$ cat src/rtl/instr_encoder.sv
// Instruction encoder: turns op/field requests into 32-bit MIPS-style words,
// queues them in a small FIFO and streams them to instruction memory.
module instr_encoder #(
  parameter int DEPTH  = 4,
  parameter int ADDR_W = 8
) (
  input  logic              clk,
  input  logic              rst_n,
  input  logic              in_valid,
  output logic              in_ready,
  input  logic [3:0]        op_sel,
  input  logic [4:0]        rs,
  input  logic [4:0]        rt,
  input  logic [4:0]        rd,
  input  logic [15:0]       imm,
  input  logic [25:0]       target,
  input  logic              prog_start,
  input  logic [ADDR_W-1:0] base_addr,
  input  logic              finish,
  output logic              mem_we,
  output logic [ADDR_W-1:0] mem_addr,
  output logic [31:0]       mem_wdata,
  input  logic              mem_ready,
  output logic              done,
  output logic              err,
  output logic              busy,
  output logic [ADDR_W:0]   word_count
);
  localparam int PTR_W = (DEPTH > 1) ? $clog2(DEPTH) : 1;
  localparam int CNT_W = $clog2(DEPTH + 1);

  typedef enum logic [1:0] {IDLE, RUN, DRAIN, DONE} state_t;

  function automatic logic op_legal(input logic [3:0] sel);
    return sel <= 4'd13;
  endfunction

  function automatic logic [31:0] encode(input logic [3:0]  sel,
                                         input logic [4:0]  s,
                                         input logic [4:0]  t,
                                         input logic [4:0]  d,
                                         input logic [15:0] i,
                                         input logic [25:0] tg);
    logic [31:0] w;
    w = '0;
    case (sel)
      4'd0:    w = {6'b000000, s, t, d, 5'b00000, 6'b100000};
      4'd1:    w = {6'b000000, s, t, d, 5'b00000, 6'b100010};
      4'd2:    w = {6'b000000, s, t, d, 5'b00000, 6'b100100};
      4'd3:    w = {6'b000000, s, t, d, 5'b00000, 6'b100101};
      4'd4:    w = {6'b000000, s, t, d, 5'b00000, 6'b101010};
      4'd5:    w = {6'b000001, s, t, i};
      4'd6:    w = {6'b000010, s, t, i};
      4'd7:    w = {6'b000011, s, t, i};
      4'd8:    w = {6'b000100, s, t, i};
      4'd9:    w = {6'b000101, s, t, i};
      4'd10:   w = {6'b000110, s, t, i};
      4'd11:   w = {6'b000111, s, t, i};
      4'd12:   w = {6'b001000, s, t, i};
      4'd13:   w = {6'b001001, tg};
      default: w = '0;
    endcase
    return w;
  endfunction

  function automatic logic [ADDR_W:0] sat_inc(input logic [ADDR_W:0] v);
    return (&v) ? v : v + (ADDR_W+1)'(1);
  endfunction

  function automatic logic [PTR_W-1:0] ptr_inc(input logic [PTR_W-1:0] p);
    return (p == PTR_W'(DEPTH - 1)) ? '0 : p + PTR_W'(1);
  endfunction

  state_t            state, state_nx;
  logic [31:0]       fifo_p1 [DEPTH];
  logic [PTR_W-1:0]  wr_ptr, rd_ptr;
  logic [CNT_W-1:0]  count;
  logic [ADDR_W-1:0] addr_q;
  logic [31:0]       word_p0;
  logic              vld_p0;
  logic              full, empty, accept, pop, start;

  assign full     = (count == CNT_W'(DEPTH));
  assign empty    = (count == '0);
  assign in_ready = (state == RUN) && !full;
  assign accept   = in_valid && in_ready;
  assign pop      = !empty && mem_ready;
  assign start    = (state == IDLE) && prog_start;

  // stage p0: encode the request in the accept cycle
  assign word_p0 = encode(op_sel, rs, rt, rd, imm, target);
  assign vld_p0  = accept && op_legal(op_sel);

  always_ff @(posedge clk or negedge rst_n) begin
    if (!rst_n) state <= IDLE;
    else        state <= state_nx;
  end

  always_comb begin
    state_nx = state;
    done     = 1'b0;
    busy     = 1'b0;
    case (state)
      IDLE:  if (prog_start) state_nx = RUN;
      RUN: begin
        busy = 1'b1;
        if (finish) state_nx = DRAIN;
      end
      DRAIN: begin
        busy = 1'b1;
        if (empty) state_nx = DONE;
      end
      DONE: begin
        done     = 1'b1;
        state_nx = IDLE;
      end
      default: state_nx = IDLE;
    endcase
  end

  // stage p1: FIFO; only the pointers and occupancy are reset
  always_ff @(posedge clk or negedge rst_n) begin
    if (!rst_n) begin
      wr_ptr <= '0;
      rd_ptr <= '0;
      count  <= '0;
    end else begin
      if (vld_p0) wr_ptr <= ptr_inc(wr_ptr);
      if (pop)    rd_ptr <= ptr_inc(rd_ptr);
      case ({vld_p0, pop})
        2'b10:   count <= count + CNT_W'(1);
        2'b01:   count <= count - CNT_W'(1);
        default: count <= count;
      endcase
    end
  end

  always_ff @(posedge clk) begin
    if (vld_p0) fifo_p1[wr_ptr] <= word_p0;
  end

  always_ff @(posedge clk or negedge rst_n) begin
    if (!rst_n) begin
      addr_q     <= '0;
      word_count <= '0;
      err        <= 1'b0;
    end else if (start) begin
      addr_q     <= base_addr;
      word_count <= '0;
      err        <= 1'b0;
    end else begin
      if (pop) begin
        addr_q     <= addr_q + ADDR_W'(1);
        word_count <= sat_inc(word_count);
      end
      if (accept && !op_legal(op_sel)) err <= 1'b1;
    end
  end

  // stage p2: memory write port, head word gated so an empty FIFO drives zero
  assign mem_we    = !empty;
  assign mem_addr  = addr_q;
  assign mem_wdata = empty ? '0 : fifo_p1[rd_ptr];

endmodule

$ cat config.mk
export PLATFORM = ihp-sg13g2
export DESIGN_NAME = instr_encoder
export DESIGN_NICKNAME = d
export VERILOG_FILES = /design/src/rtl/instr_encoder.sv
export SDC_FILE = /design/constraint.sdc
export NUM_CORES = 1
export LEC_CHECK = 0
export BUFFER_PORTS_ARGS = -buffer_cell sg13g2_buf_2
export CAP_MARGIN = 20
export CORE_ASPECT_RATIO = 0.7
export CORE_MARGIN = 20
export CORE_UTILIZATION = 50
export CTS_BUF_LIST = sg13g2_buf_4 sg13g2_buf_8
export DETAILED_ROUTE_END_ITERATION = 12
export MAX_ROUTING_LAYER = Metal4
export PLACE_DENSITY_LB_ADDON = 0.25
export SETUP_SLACK_MARGIN = 0.1
export SYNTH_ARGS = -nofsm -noshare
export SYNTH_HDL_FRONTEND = slang
export SYNTH_SLANG_ARGS = --single-unit
$ cat constraint.sdc
create_clock -name clk -period 1.92 [get_ports clk]
set_input_delay 0.096 -clock clk [delete_from_list [all_inputs] [get_ports clk]]
set_output_delay 0.096 -clock clk [all_outputs]
set_load 0.005 [all_outputs]
After elaboration in Yosys (flattened, before gate mapping) --
Memory sizes are Yosys's and may differ from the RTL's. Cells that the tools add are included.
Storage, ports and cells: register bits after elaboration 27, bits in writable memories 120, logic and storage cells 79, memories 1
Operators by class: add/subtract/negate cells 6, $lt $le $gt $ge 1, eq/ne operators 25, mux-type cells 20, reductions and logical operators 19
Memory list:
- fifo_p1 | words 4, bits a word 30, read ports 1, clocked after Yosys merged registers in 0, wr ports 1, line 75 | logic [31:0] fifo_p1 [DEPTH];
Operators by type and width (count):
- 30-bit case mux with 14 select lines | 1
- 32-bit 2-to-1 mux | 1
- 9-bit 2-to-1 mux | 3
- 4-bit == test (second input constant) | 6
- 4-bit by 3-bit == test with 1-bit output (second input constant) | 4
- 8-bit 2-to-1 mux | 2
- 2-bit == test (second input constant) | 5
- 2-bit 2-to-1 mux | 5
- 9-bit by 1-bit adder with 9-bit output (second input constant) | 1
- 9-bit AND reduction | 1
- 8-bit by 1-bit adder with 8-bit output (second input constant) | 1
- 4-bit by 2-bit == test with 1-bit output (second input constant) | 2
- 2-bit != test (second input constant) | 4
- 2-bit case mux with 4 select lines | 1
- 1-bit logical AND | 6
- 1-bit 2-to-1 mux | 6
- 3-bit case mux with 2 select lines | 1
- 2-bit nonzero test | 3
- 2-bit by 1-bit adder with 2-bit output (second input constant) | 2
- 2-bit by 1-bit == test with 1-bit output (second input constant) | 2
- 4-bit by 1-bit == test with 1-bit output (second input constant) | 1
- 4-bit less-or-equal comparator (second input constant) | 1
- 4-bit logical NOT | 1
- 3-bit by 1-bit adder with 3-bit output (second input constant) | 1
- other kinds (8) | 10

Depth between registers and ports, before layout --
Gate-level depths: netlist (run 1).
depth after elaboration 7, depth in mapped cells 8, gate-level depth less buffers 5

Worst setup path after synthesis (run 1) --
OpenSTA, ideal clock, no wires.
path type register -> register, from register state[1], to memory fifo_p1[2][0] in the netlist's numbering, library setup time 0.123 ns, data arrival time 0.948 ns, data required time 1.797 ns, slack 0.848 ns, cell stages (with the launch flop) 8, buffers on the path 3, clock period less this slack 1.072 ns, cells stage by stage dfrbpq_1 -> nand3b_1 -> a21oi_1 -> buf_2 -> and2_1 -> buf_4 -> buf_8 -> mux2_1
On the way: cells in the longest elaborated chain, start to end 6
RTL lines:
- start: declaration | line 74 | state_t state, state_nx;
- start signal: assignment | line 96 | else state <= state_nx;
- 2-bit by 1-bit == test with 1-bit output | line 85 | assign in_ready = (state == RUN) && !full;
- 1-bit logical AND | line 85
- 1-bit logical AND | line 86 | assign accept = in_valid && in_ready;
- 1-bit logical AND | line 92 | assign vld_p0 = accept && op_legal(op_sel);
- 1-bit 2-to-1 mux | line 139 | if (vld_p0) fifo_p1[wr_ptr] <= word_p0;
- 1-bit 2-to-1 mux (implied by the code) | line 139
- end: declaration | line 75
Every way passes these cells.

Worst setup path after layout (run 1) --
from register rd_ptr[0], to output port mem_wdata[21]
On the way: cells in the longest elaborated chain, start to end 2
RTL lines:
- start: declaration | line 76 | logic [PTR_W-1:0] wr_ptr, rd_ptr;
- start signal: assignment | line 129 | if (pop) rd_ptr <= ptr_inc(rd_ptr);
- memory read 4 x 30 bit
- 32-bit 2-to-1 mux | line 163 | assign mem_wdata = empty ? '0 : fifo_p1[rd_ptr];
- end: declaration | line 22 | output logic [31:0] mem_wdata,
Every way passes these cells.

==> results of run 1 <==
## cell usage in the layout, fill, tap and decap left out, types with 2 or more instances in the layout
cell type	instances
tiehi	120
or3_1	4
inv_2	2
nor2b_1	10
mux2_2	5
nand2b_1	3
nand2_1	18
o21ai_1	46
xnor2_1	9
dlygate4sd3_1	10
mux2_1	100
or2_1	2
buf_8	50
dfrbpq_1	147
nor3_1	6
nand3_1	18
and3_1	9
nor2_1	9
nor3_2	6
a221oi_1	9
a21oi_1	62
nor4_1	3
tielo	2
nand3b_1	2
and4_1	3
mux4_1	30
inv_1	42
and2_1	41
xor2_1	4
buf_1	61
buf_2	130
nand4_1	7
## area by class of cell
class                           count  area, um2
Fill cell                        1323      10050
Sequential cell                   147       7201
Multi-Input combinational cell    409       5764
Timing Repair Buffer              202       1809
Clock buffer                       49       1156
Tie cell                          122      885.4
Inverter                           31      172.4
Clock inverter                     13      70.76
## sequential cells by signal, indices dropped and copies added (netlist names)
register    flops
rd_ptr          2
fifo_p1       120
err             1
state           2
mem_addr        8
word_count      9
count           3
wr_ptr          2
## worst reg2reg max path: cells and delay by family, from the launching register on
family                 cells  stage delay, ps
buffers and inverters      2             400
DFF                        1             230
muxes                      1             220
and+or+nand+nor            2             520
## worst paths after layout
| check | endpoint | slack, ps | cells past startpoint |
|---|---|---|---|
| setup / recovery | mem_wdata[21] | 230 | 4 |
| hold / removal | mem_addr[1]$_DFFE_PN0P_ | 100 | 4 |
| setup reg to reg | fifo_p1[3][25]$_DFFE_PP_ | 420 | 5 |
| hold reg to reg | fifo_p1[2][15]$_DFFE_PP_ | 280 | 2 |
| max in group asynchronous | mem_addr[3]$_DFFE_PN0P_ | 1040 | 4 |
| min in group asynchronous | state[1]$_DFFE_PN0P_ | 370 | 2 |
## metal layers
metal	part of all wire	up-vias	wire length (um)
Metal3	0.46	81	13370
Metal1	-	2971	-
Metal5	0	-	0
Metal4	0.013	0	382
Metal2	0.53	2610	15460
## cells by family after synthesis
family / share of synthesized area
DFF: 0.5160
and+or+nand+nor: 0.09919
muxes: 0.2191
AOI/OAI and AO/OA: 0.08125
buffers and inverters: 0.06994
xor gates and xnor gates: 0.01352
other: 0.001040
## per-stage QoR
stage / instance area, um2 / std cells
floorplan: 14830 / 763
global placement: 15630 / 895
detailed placement: 15630 / 895
CTS: 17020 / 967
global route: 17060 / 973
finish: 17060 / 973
## power by group
group | total (uW) | switching (uW) | internal (uW)
logic | 3540 | 1460 | 2080
registers | 6540 | 564 | 5980
clock network | 2890 | 1000 | 1890
total | 13000 | 3020 | 9950
## repair_timing
| item | 4_1_cts | 5_1_grt |
|---|---|---|
| hold buffers | 10 | 0 |
| setup buffers | 0 | 6 |
| endpoints found under the hold margin | 13 | 0 |
| setup endpoints to repair | 0 | 10 |
==> flow_metrics.py, run 1 <==
metrics = {
    "floorplan": {
        "die_h_um": 179.8,
        "die_x_um": 239.7,
        "rows": 36,
        "ios": 129,
        "initial_utilization": 0.5149,
        "tap_cells": 0,
        "die_area_um2": 43090,
        "core_area_um2": 27110,
    },
    "power": {
        "powerDensity_nw_per_um2": 760.5,
        "worst_ir_drop_vdd_uv": 13350,
        "total_power_uw": 12970,
        "leakagePower_uw": 0.7443,
    },
    "clocking": {
        "clkTransAtPathRegs_ps": 30,
        "cts_sinks": 147,
        "htree_levels": 5,
        "numCtsBuffers": 49,
        "cts_root_buf": "buf_8",
        "cts_resized": 0,
        "clockBufferDepth": 3,
        "cts_tree": "done",
        "clk_latency_ps": 300,
    },
    "global_routing": {
        "grt.busiest_layer": "Metal2",
        "grt_use_metal2": 0.2199,
        "use_metal4": 0.0008360,
        "use_metal3": 0.1518,
        "grt_util_all_layers": 0.1269,
        "grt_pass1_vias": 6296,
        "antenna_found_initial": 0,
        "grt_max_degree": 17,
        "overflow": 0,
        "grt_pass1_wl_um": 45040,
    },
    "routing": {
        "drt_wl_total_um": 29210,
        "vias_per_cell": 5.819,
        "vias": 5662,
        "dr.pass1.iters": 4,
        "drtIter0Drc": 219,
        "drc_errors": 0,
        "wl_per_cell_um": 30.02,
        "drtAntennaViolNets": 0,
    },
    "timing": {
        "post-route-period-util": 0.8802,
        "grt_setup_unrepaired": "false",
        "finClkSkew_ps": 7.391,
        "hold_ws_ps": 103.0,
        "fin_setup_tns_ps": 0,
        "maxSlewViolCount": 0,
        "drv_fanout": 1,
        "relSlewSlack": 0.7913,
        "finalSetupViolations": 0,
        "period_needed_ps": 1690,
        "hold_viol": 0,
        "fin_ws_ps": 230.1,
        "max_slew.worst_pin.slew_ps": 523.2,
        "max_freq_mhz": 591.7,
    },
    "setup_path": {
        "r2r-start": "wr_ptr[0]$_DFFE_PN0P_",
        "crit_fanout": 8,
        "end_kind": "output pin",
        "critPathBufInv": 2,
        "crit_type": "flip-flop to output pin",
        "worstPathArrival_ps": 1590,
        "path_delay_family": "buffers and inverters",
        "cp_cell_sequence": "buf_1 > mux4_1 > and2_1 > buf_2",
        "start_kind": "flip-flop",
        "critical_path.max_stage_delay_ps": 430,
        "crit_start": "rd_ptr[0]$_DFFE_PN0P_",
        "critical_path.slowest_cell": "buf_1",
        "critPathRequiredTime_ps": 1820,
    },
    "cells_and_area": {
        "drive_gt1_frac": 0.1994,
        "num_antenna_cells": 0,
        "final_core_utilization": 0.6293,
        "area_growth_syn_to_layout_pct": 22.23,
        "layout.nets": 1037,
    },
    "logic_synthesis": {
        "synthTopCellsByCount": "147 x dfrbpq_1, 100 x mux2_1, 62 x a21oi_1",
        "ys_seq_elements": 147,
        "syn-cell-area_um2": 13960,
        "synth.top_cells.by_area": "dfrbpq_1 52%, mux2_1 13%, mux4_1 8.2%",
        "yosysSeqAreaShare": 0.5160,
        "syn_inst": 643,
        "syn_area_per_cell_um2": 21.71,
        "synthDistinctLibCells": 36,
        "yosysTopAreaCell": "dfrbpq_1",
        "synth.most_common_cell": "dfrbpq_1",
        "yosys_warnings": 1,
        "synth_top_area_share": 0.5160,
        "synthFlopType": "dfrbpq_1",
    },
    "status": {
        "violations": "max-fanout violations",
        "status": "finished with violations",
    },
    "place": {
        "gp_congestion": 0.7323,
        "place_ws_ps": 335.8,
        "hpwlAfterDp_um": 22050,
        "portBuffers": 126,
    },
    "min_path": {
        "hp-start": "mem_ready",
        "hp-class": "input pin to flip-flop",
    },
    "run": {
        "drv_cap": 0,
    },
}
(Power assumes the default switching activity.)
==> inputs of run 2 (changes only) <==
clock period = 1.9 ns   (was 1.92 ns; I/O delays follow)
==> flow_metrics.py, run 2 (same netlist as run 1, synthesis figures left out) <==
metrics = {
    "global_routing": {
        "grt_pass1_wl_um": 45440,
        "grt_max_degree": 17,
        "overflow": 0,
        "antenna_found_initial": 0,
        "grt_util_all_layers": 0.1283,
        "grt_pass1_vias": 6275,
    },
    "setup_path": {
        "path_delay_family": "buffers and inverters",
        "crit_fanout": 8,
        "critical_path.max_stage_delay_ps": 270,
        "worstPathArrival_ps": 1760,
        "cp_cell_sequence": "nor2_1 > a21oi_2 > buf_2 > and2_1 > buf_1 > mux2_1",
        "crit_type": "flip-flop to flip-flop",
        "end_kind": "flip-flop",
        "r2r_setup_slack_ps": 320,
        "r2r_end": "fifo_p1[1][9]$_DFFE_PP_",
        "reg2reg_depth": 6,
        "critPathRequiredTime_ps": 2080,
        "critPathBufInv": 2,
        "r2r-start": "count[1]$_DFFE_PN0P_",
        "critical_path.slowest_cell": "buf_1",
        "start_kind": "flip-flop",
    },
    "floorplan": {
        "die_area_um2": 43090,
        "die_h_um": 179.8,
        "die_x_um": 239.7,
        "tap_cells": 0,
        "initial_utilization": 0.5149,
        "ios": 129,
        "rows": 36,
        "core_area_um2": 27110,
    },
    "cells_and_area": {
        "top_register": "fifo_p1",
        "regArea_um2": 7201,
        "largest_reg_flops": 120,
        "nFillCells": 1319,
        "final_cell_mix": "147 x dfrbpq_1, 132 x buf_2, 120 x tiehi, 100 x mux2_1, 61 x a21oi_1",
        "layout.nets": 1036,
        "num_antenna_cells": 0,
        "drive_gt1_frac": 0.2016,
        "stdcell_count": 972,
        "multiInputGateArea_um2": 5770,
        "final_common_cell": "dfrbpq_1",
        "area_growth_syn_to_layout_pct": 22.06,
    },
    "clocking": {
        "clockBufferDepth": 3,
        "clkTransAtPathRegs_ps": 30,
        "cts_sinks": 147,
        "htree_levels": 5,
        "cts_root_buf": "buf_8",
        "numCtsBuffers": 49,
        "cts_tree": "done",
        "clk_latency_ps": 300,
    },
    "timing": {
        "max_slew.worst_pin.slew_ps": 573.0,
        "relSlewSlack": 0.7715,
        "period_needed_ps": 1580,
        "grt_setup_unrepaired": "false",
        "hold_viol": 0,
        "max_freq_mhz": 632.9,
        "finalSetupViolations": 0,
        "post-route-period-util": 0.8316,
        "drv_fanout": 1,
        "finClkSkew_ps": 4.096,
        "fin_setup_tns_ps": 0,
        "maxSlewViolCount": 0,
    },
    "routing": {
        "vias_per_cell": 5.965,
        "drc_errors": 0,
        "drtIter0Drc": 336,
        "drtAntennaViolNets": 0,
        "vias": 5798,
        "drt_wl_total_um": 29630,
        "dr.pass1.iters": 5,
        "wl_per_cell_um": 30.49,
    },
    "power": {
        "clkPwrFrac": 0.221,
        "worst_ir_drop_vdd_uv": 12090,
        "power.switching_uw": 3056,
        "combPwrFrac": 0.273,
        "switching_share": 0.2334,
        "powerDensity_nw_per_um2": 768.5,
        "internal_power_uw": 10040,
        "leakagePower_uw": 0.7463,
        "seq_power_share": 0.506,
    },
    "place": {
        "portBuffers": 126,
        "placed_cells": 899,
        "gp_congestion": 0.7309,
        "hpwlAfterDp_um": 22760,
    },
    "run": {
        "drv_cap": 0,
    },
    "min_path": {
        "hp-class": "input pin to asynchronous set/reset pin",
    },
    "status": {
        "status": "finished with violations",
        "violations": "max-fanout violations",
    },
}
## run 2: cell count changes in the layout (fill, tap and decap cells not counted)
cell | before | now
a21oi_1 | 62 | 61
buf_2 | 130 | 132
buf_8 | 50 | 49
buf_1 | 61 | 60
dlygate4sd3_1 | 10 | 9
a21oi_2 | 0 | 1
## run 2: worst max-delay path by stage
stage,startpoint,cells past startpoint,end
finish,count[1]$_DFFE_PN0P_,6,fifo_p1[1][9]$_DFFE_PP_
floorplan,state[1]$_DFFE_PN0P_,7,fifo_p1[2][0]$_DFFE_PP_
global placement,op_sel[0],5,fifo_p1[0][10]$_DFFE_PP_
detailed placement,state[1]$_DFFE_PN0P_,6,fifo_p1[1][9]$_DFFE_PP_
CTS,count[2]$_DFFE_PN0P_,6,mem_wdata[18]
global route,state[1]$_DFFE_PN0P_,6,fifo_p1[1][9]$_DFFE_PP_
## run 2: repair_timing
action | CTS | global route
hold endpoints to repair | 10 | 0
hold buffers | 9 | 0
endpoints found under the setup margin | 0 | 19
gates resized for setup | 0 | 1
setup buffers | 0 | 2
## run 2: metal layers
layer / track usage / up-vias / routed length [um]
Metal1: - / 2981 / -
Metal2: 0.2290 / 2673 / 15650
Metal3: 0.1491 / 144 / 13280
Metal4: 0 / 0 / 704
Metal5: - / - / 0
## run 2: per-stage QoR
stage	hold slack, ps	cell area, um2	setup WS (ps)	power, uW	util
2_1_floorplan	190.6	14830	828.2	8993	-
3_3_place_gp	256.0	15640	311.1	10060	0.5770
3_5_place_dp	258.5	15640	221.1	10210	0.5770
4_1_cts	14.47	17020	195.3	13150	0.6277
5_1_grt	10.79	17040	186.6	13700	0.6284
6_report	25.77	17040	319.9	13090	0.6284
## run 2: layout make-up
| type | count | share of cell area |
|---|---|---|
| Sequential cell | 147 | 0.4227 |
| Multi-Input combinational cell | 409 | 0.3387 |
| Timing Repair Buffer | 201 | 0.1045 |
| Clock buffer | 49 | 0.06785 |
| Tie cell | 122 | 0.05198 |
| Inverter | 31 | 0.01012 |
| Clock inverter | 13 | 0.004154 |
## run 2: power by group through the flow
stage | Clock, uW | Sequential [uW] | Combinational, uW
6_report | 2890 | 6620 | 3580
3_5_place_dp | 0 | 6640 | 3570
4_1_cts | 2920 | 6620 | 3610
3_3_place_gp | 0 | 6570 | 3490
5_1_grt | 3080 | 6720 | 3900
2_1_floorplan | 0 | 6400 | 2600
==> inputs of run 3 (changes only) <==
clock period = 1.45 ns   (was 1.9 ns; I/O delays follow)
==> flow_metrics.py, run 3 (same netlist as run 1, synthesis figures left out) <==
metrics = {
    "setup_path": {
        "end_kind": "flip-flop",
        "start_kind": "flip-flop",
        "crit_fanout": 8,
        "crit_type": "flip-flop to flip-flop",
        "worstPathArrival_ps": 1440,
        "critPathRequiredTime_ps": 1610,
    },
    "timing": {
        "post-route-period-util": 0.8859,
        "drv_fanout": 1,
        "finClkSkew_ps": 4.147,
        "relSlewSlack": 0.8402,
        "grt_setup_unrepaired": "false",
        "hold_ws_ps": 60.95,
        "period_needed_ps": 1285,
        "fin_setup_tns_ps": 0,
        "max_slew.worst_pin.slew_ps": 400.7,
        "finalSetupViolations": 0,
        "max_freq_mhz": 778.5,
        "hold_viol": 0,
        "maxSlewViolCount": 0,
    },
    "cells_and_area": {
        "final_common_cell": "dfrbpq_1",
        "final_core_utilization": 0.6386,
        "final_area_um2": 17310,
        "nFillCells": 1298,
        "final_cell_mix": "145 x dfrbpq_1, 137 x buf_2, 120 x tiehi, 100 x mux2_1, 61 x a21oi_1",
        "largest_reg_flops": 120,
        "drive_gt1_frac": 0.2213,
        "area_growth_syn_to_layout_pct": 24.03,
        "num_antenna_cells": 0,
        "top_register": "fifo_p1",
        "layout.nets": 1049,
    },
    "status": {
        "violations": "max-fanout violations",
        "status": "finished with violations",
    },
    "routing": {
        "drtAntennaViolNets": 0,
        "vias": 5789,
        "vias_per_cell": 5.877,
        "wl_per_cell_um": 29.46,
        "wl_metal3_um": 13270,
        "drtIter0Drc": 332,
        "drt_wl_total_um": 29010,
        "dr_wl_metal4_um": 407,
        "drt-metal2-wl_um": 15340,
        "dr.pass1.iters": 4,
        "drc_errors": 0,
    },
    "global_routing": {
        "grt_util_all_layers": 0.1246,
        "grt_pass1_wl_um": 44540,
        "antenna_found_initial": 0,
        "grt_max_degree": 17,
        "grt_pass1_vias": 6327,
        "overflow": 0,
    },
    "floorplan": {
        "die_x_um": 239.7,
        "die_h_um": 179.8,
        "tap_cells": 0,
        "die_area_um2": 43090,
        "ios": 129,
        "rows": 36,
        "core_area_um2": 27110,
        "initial_utilization": 0.5149,
    },
    "power": {
        "power.switching_uw": 3999,
        "leakagePower_uw": 0.7389,
        "clkPwrFrac": 0.220,
        "seq_power_share": 0.500,
        "switching_share": 0.2312,
        "internal_power_uw": 13300,
        "powerDensity_nw_per_um2": 999.2,
        "combPwrFrac": 0.281,
        "worst_ir_drop_vdd_uv": 13810,
    },
    "clocking": {
        "clkTransAtPathRegs_ps": 30,
        "clockBufferDepth": 3,
        "cts_sinks": 147,
        "numCtsBuffers": 49,
        "clk_latency_ps": 300,
        "cts_tree": "done",
        "cts_root_buf": "buf_8",
        "htree_levels": 5,
    },
    "place": {
        "placed_area_um2": 15860,
        "gp_congestion": 0.7458,
        "portBuffers": 126,
        "hpwlAfterDp_um": 22150,
    },
    "run": {
        "drv_cap": 0,
    },
    "min_path": {
        "hp-class": "input pin to flip-flop",
    },
}
## run 3: cell count changes in the layout (fill, tap and decap cells not counted)
cell,previous run,this run
dfrbpq_1,147,145
and2_2,0,1
buf_1,60,53
dlygate4sd3_1,9,10
buf_8,49,55
and2_1,41,40
dfrbpq_2,0,2
buf_2,132,137
buf_4,0,8
## run 3: final timing paths
| check | endpoint | depth (start not counted) | slack (ps) | startpoint |
|---|---|---|---|---|
| min in group asynchronous | mem_addr[0]$_DFFE_PN0P_ | 2 | 350 | rst_n |
| worst max register to register | fifo_p1[3][14]$_DFFE_PP_ | 7 | 170 | state[1]$_DFFE_PN0P_ |
| max in group asynchronous | mem_addr[3]$_DFFE_PN0P_ | 4 | 650 | rst_n |
| worst min-delay path | state[0]$_DFFE_PN0P_ | 4 | 60 | prog_start |
| worst min register to register | fifo_p1[2][2]$_DFFE_PP_ | 2 | 280 | fifo_p1[2][2]$_DFFE_PP_ |
| worst max-delay path | fifo_p1[3][14]$_DFFE_PP_ | 7 | 170 | state[1]$_DFFE_PN0P_ |
## run 3: routing by layer
layer,vias to the layer above,GRT usage,part of all wire
Metal1,3000,-,-
Metal2,2704,0.2187,0.53
Metal3,85,0.1471,0.46
Metal4,0,0.0005225,0.014
Metal5,-,-,0
## run 3: worst max-delay path, cell delays in order, from the launching register on
cell	delay (ps)
dfrbpq_1	210
nand3b_1	160
a21oi_2	130
buf_2	140
buf_1	140
buf_2	150
a21oi_1	90
a21oi_1	120
## run 3: per-stage QoR
step,worst slack [ps],total power (uW),std cells
after floorplan,378.2,11780,763
after global placement,152.0,13310,909
after detailed placement,76.88,13500,909
after CTS,114.0,17360,982
after global routing,101.3,18110,985
final,165.4,17300,985
## run 3: area by class of cell
type                       instances  area, um2  area share
clock inverter                    13      70.76    0.004088
inverter                          31      172.4    0.009958
clock buffer                      49       1156     0.06677
multi-input combinational        409       5772      0.3334
tie                              122      885.4     0.05115
sequential                       147       7205      0.4162
timing repair buffer             214       2048      0.1183
## run 3: power by group through the flow
stage,registers (uW),clock network [uW],logic (uW)
3_3_place_gp,8610,0,4710
2_1_floorplan,8380,0,3400
4_1_cts,8660,3830,4880
3_5_place_dp,8690,0,4810
5_1_grt,8770,4040,5300
6_report,8640,3800,4850
## run 3: what timing repair did
item                                    in CTS  in global routing
resized for setup                            5                  8
hold buffers                                10                  0
setup buffers                                1                  3
pin swaps                                    1                  0
endpoints found under the hold margin       13                  0
endpoints found under the setup margin      35                 34
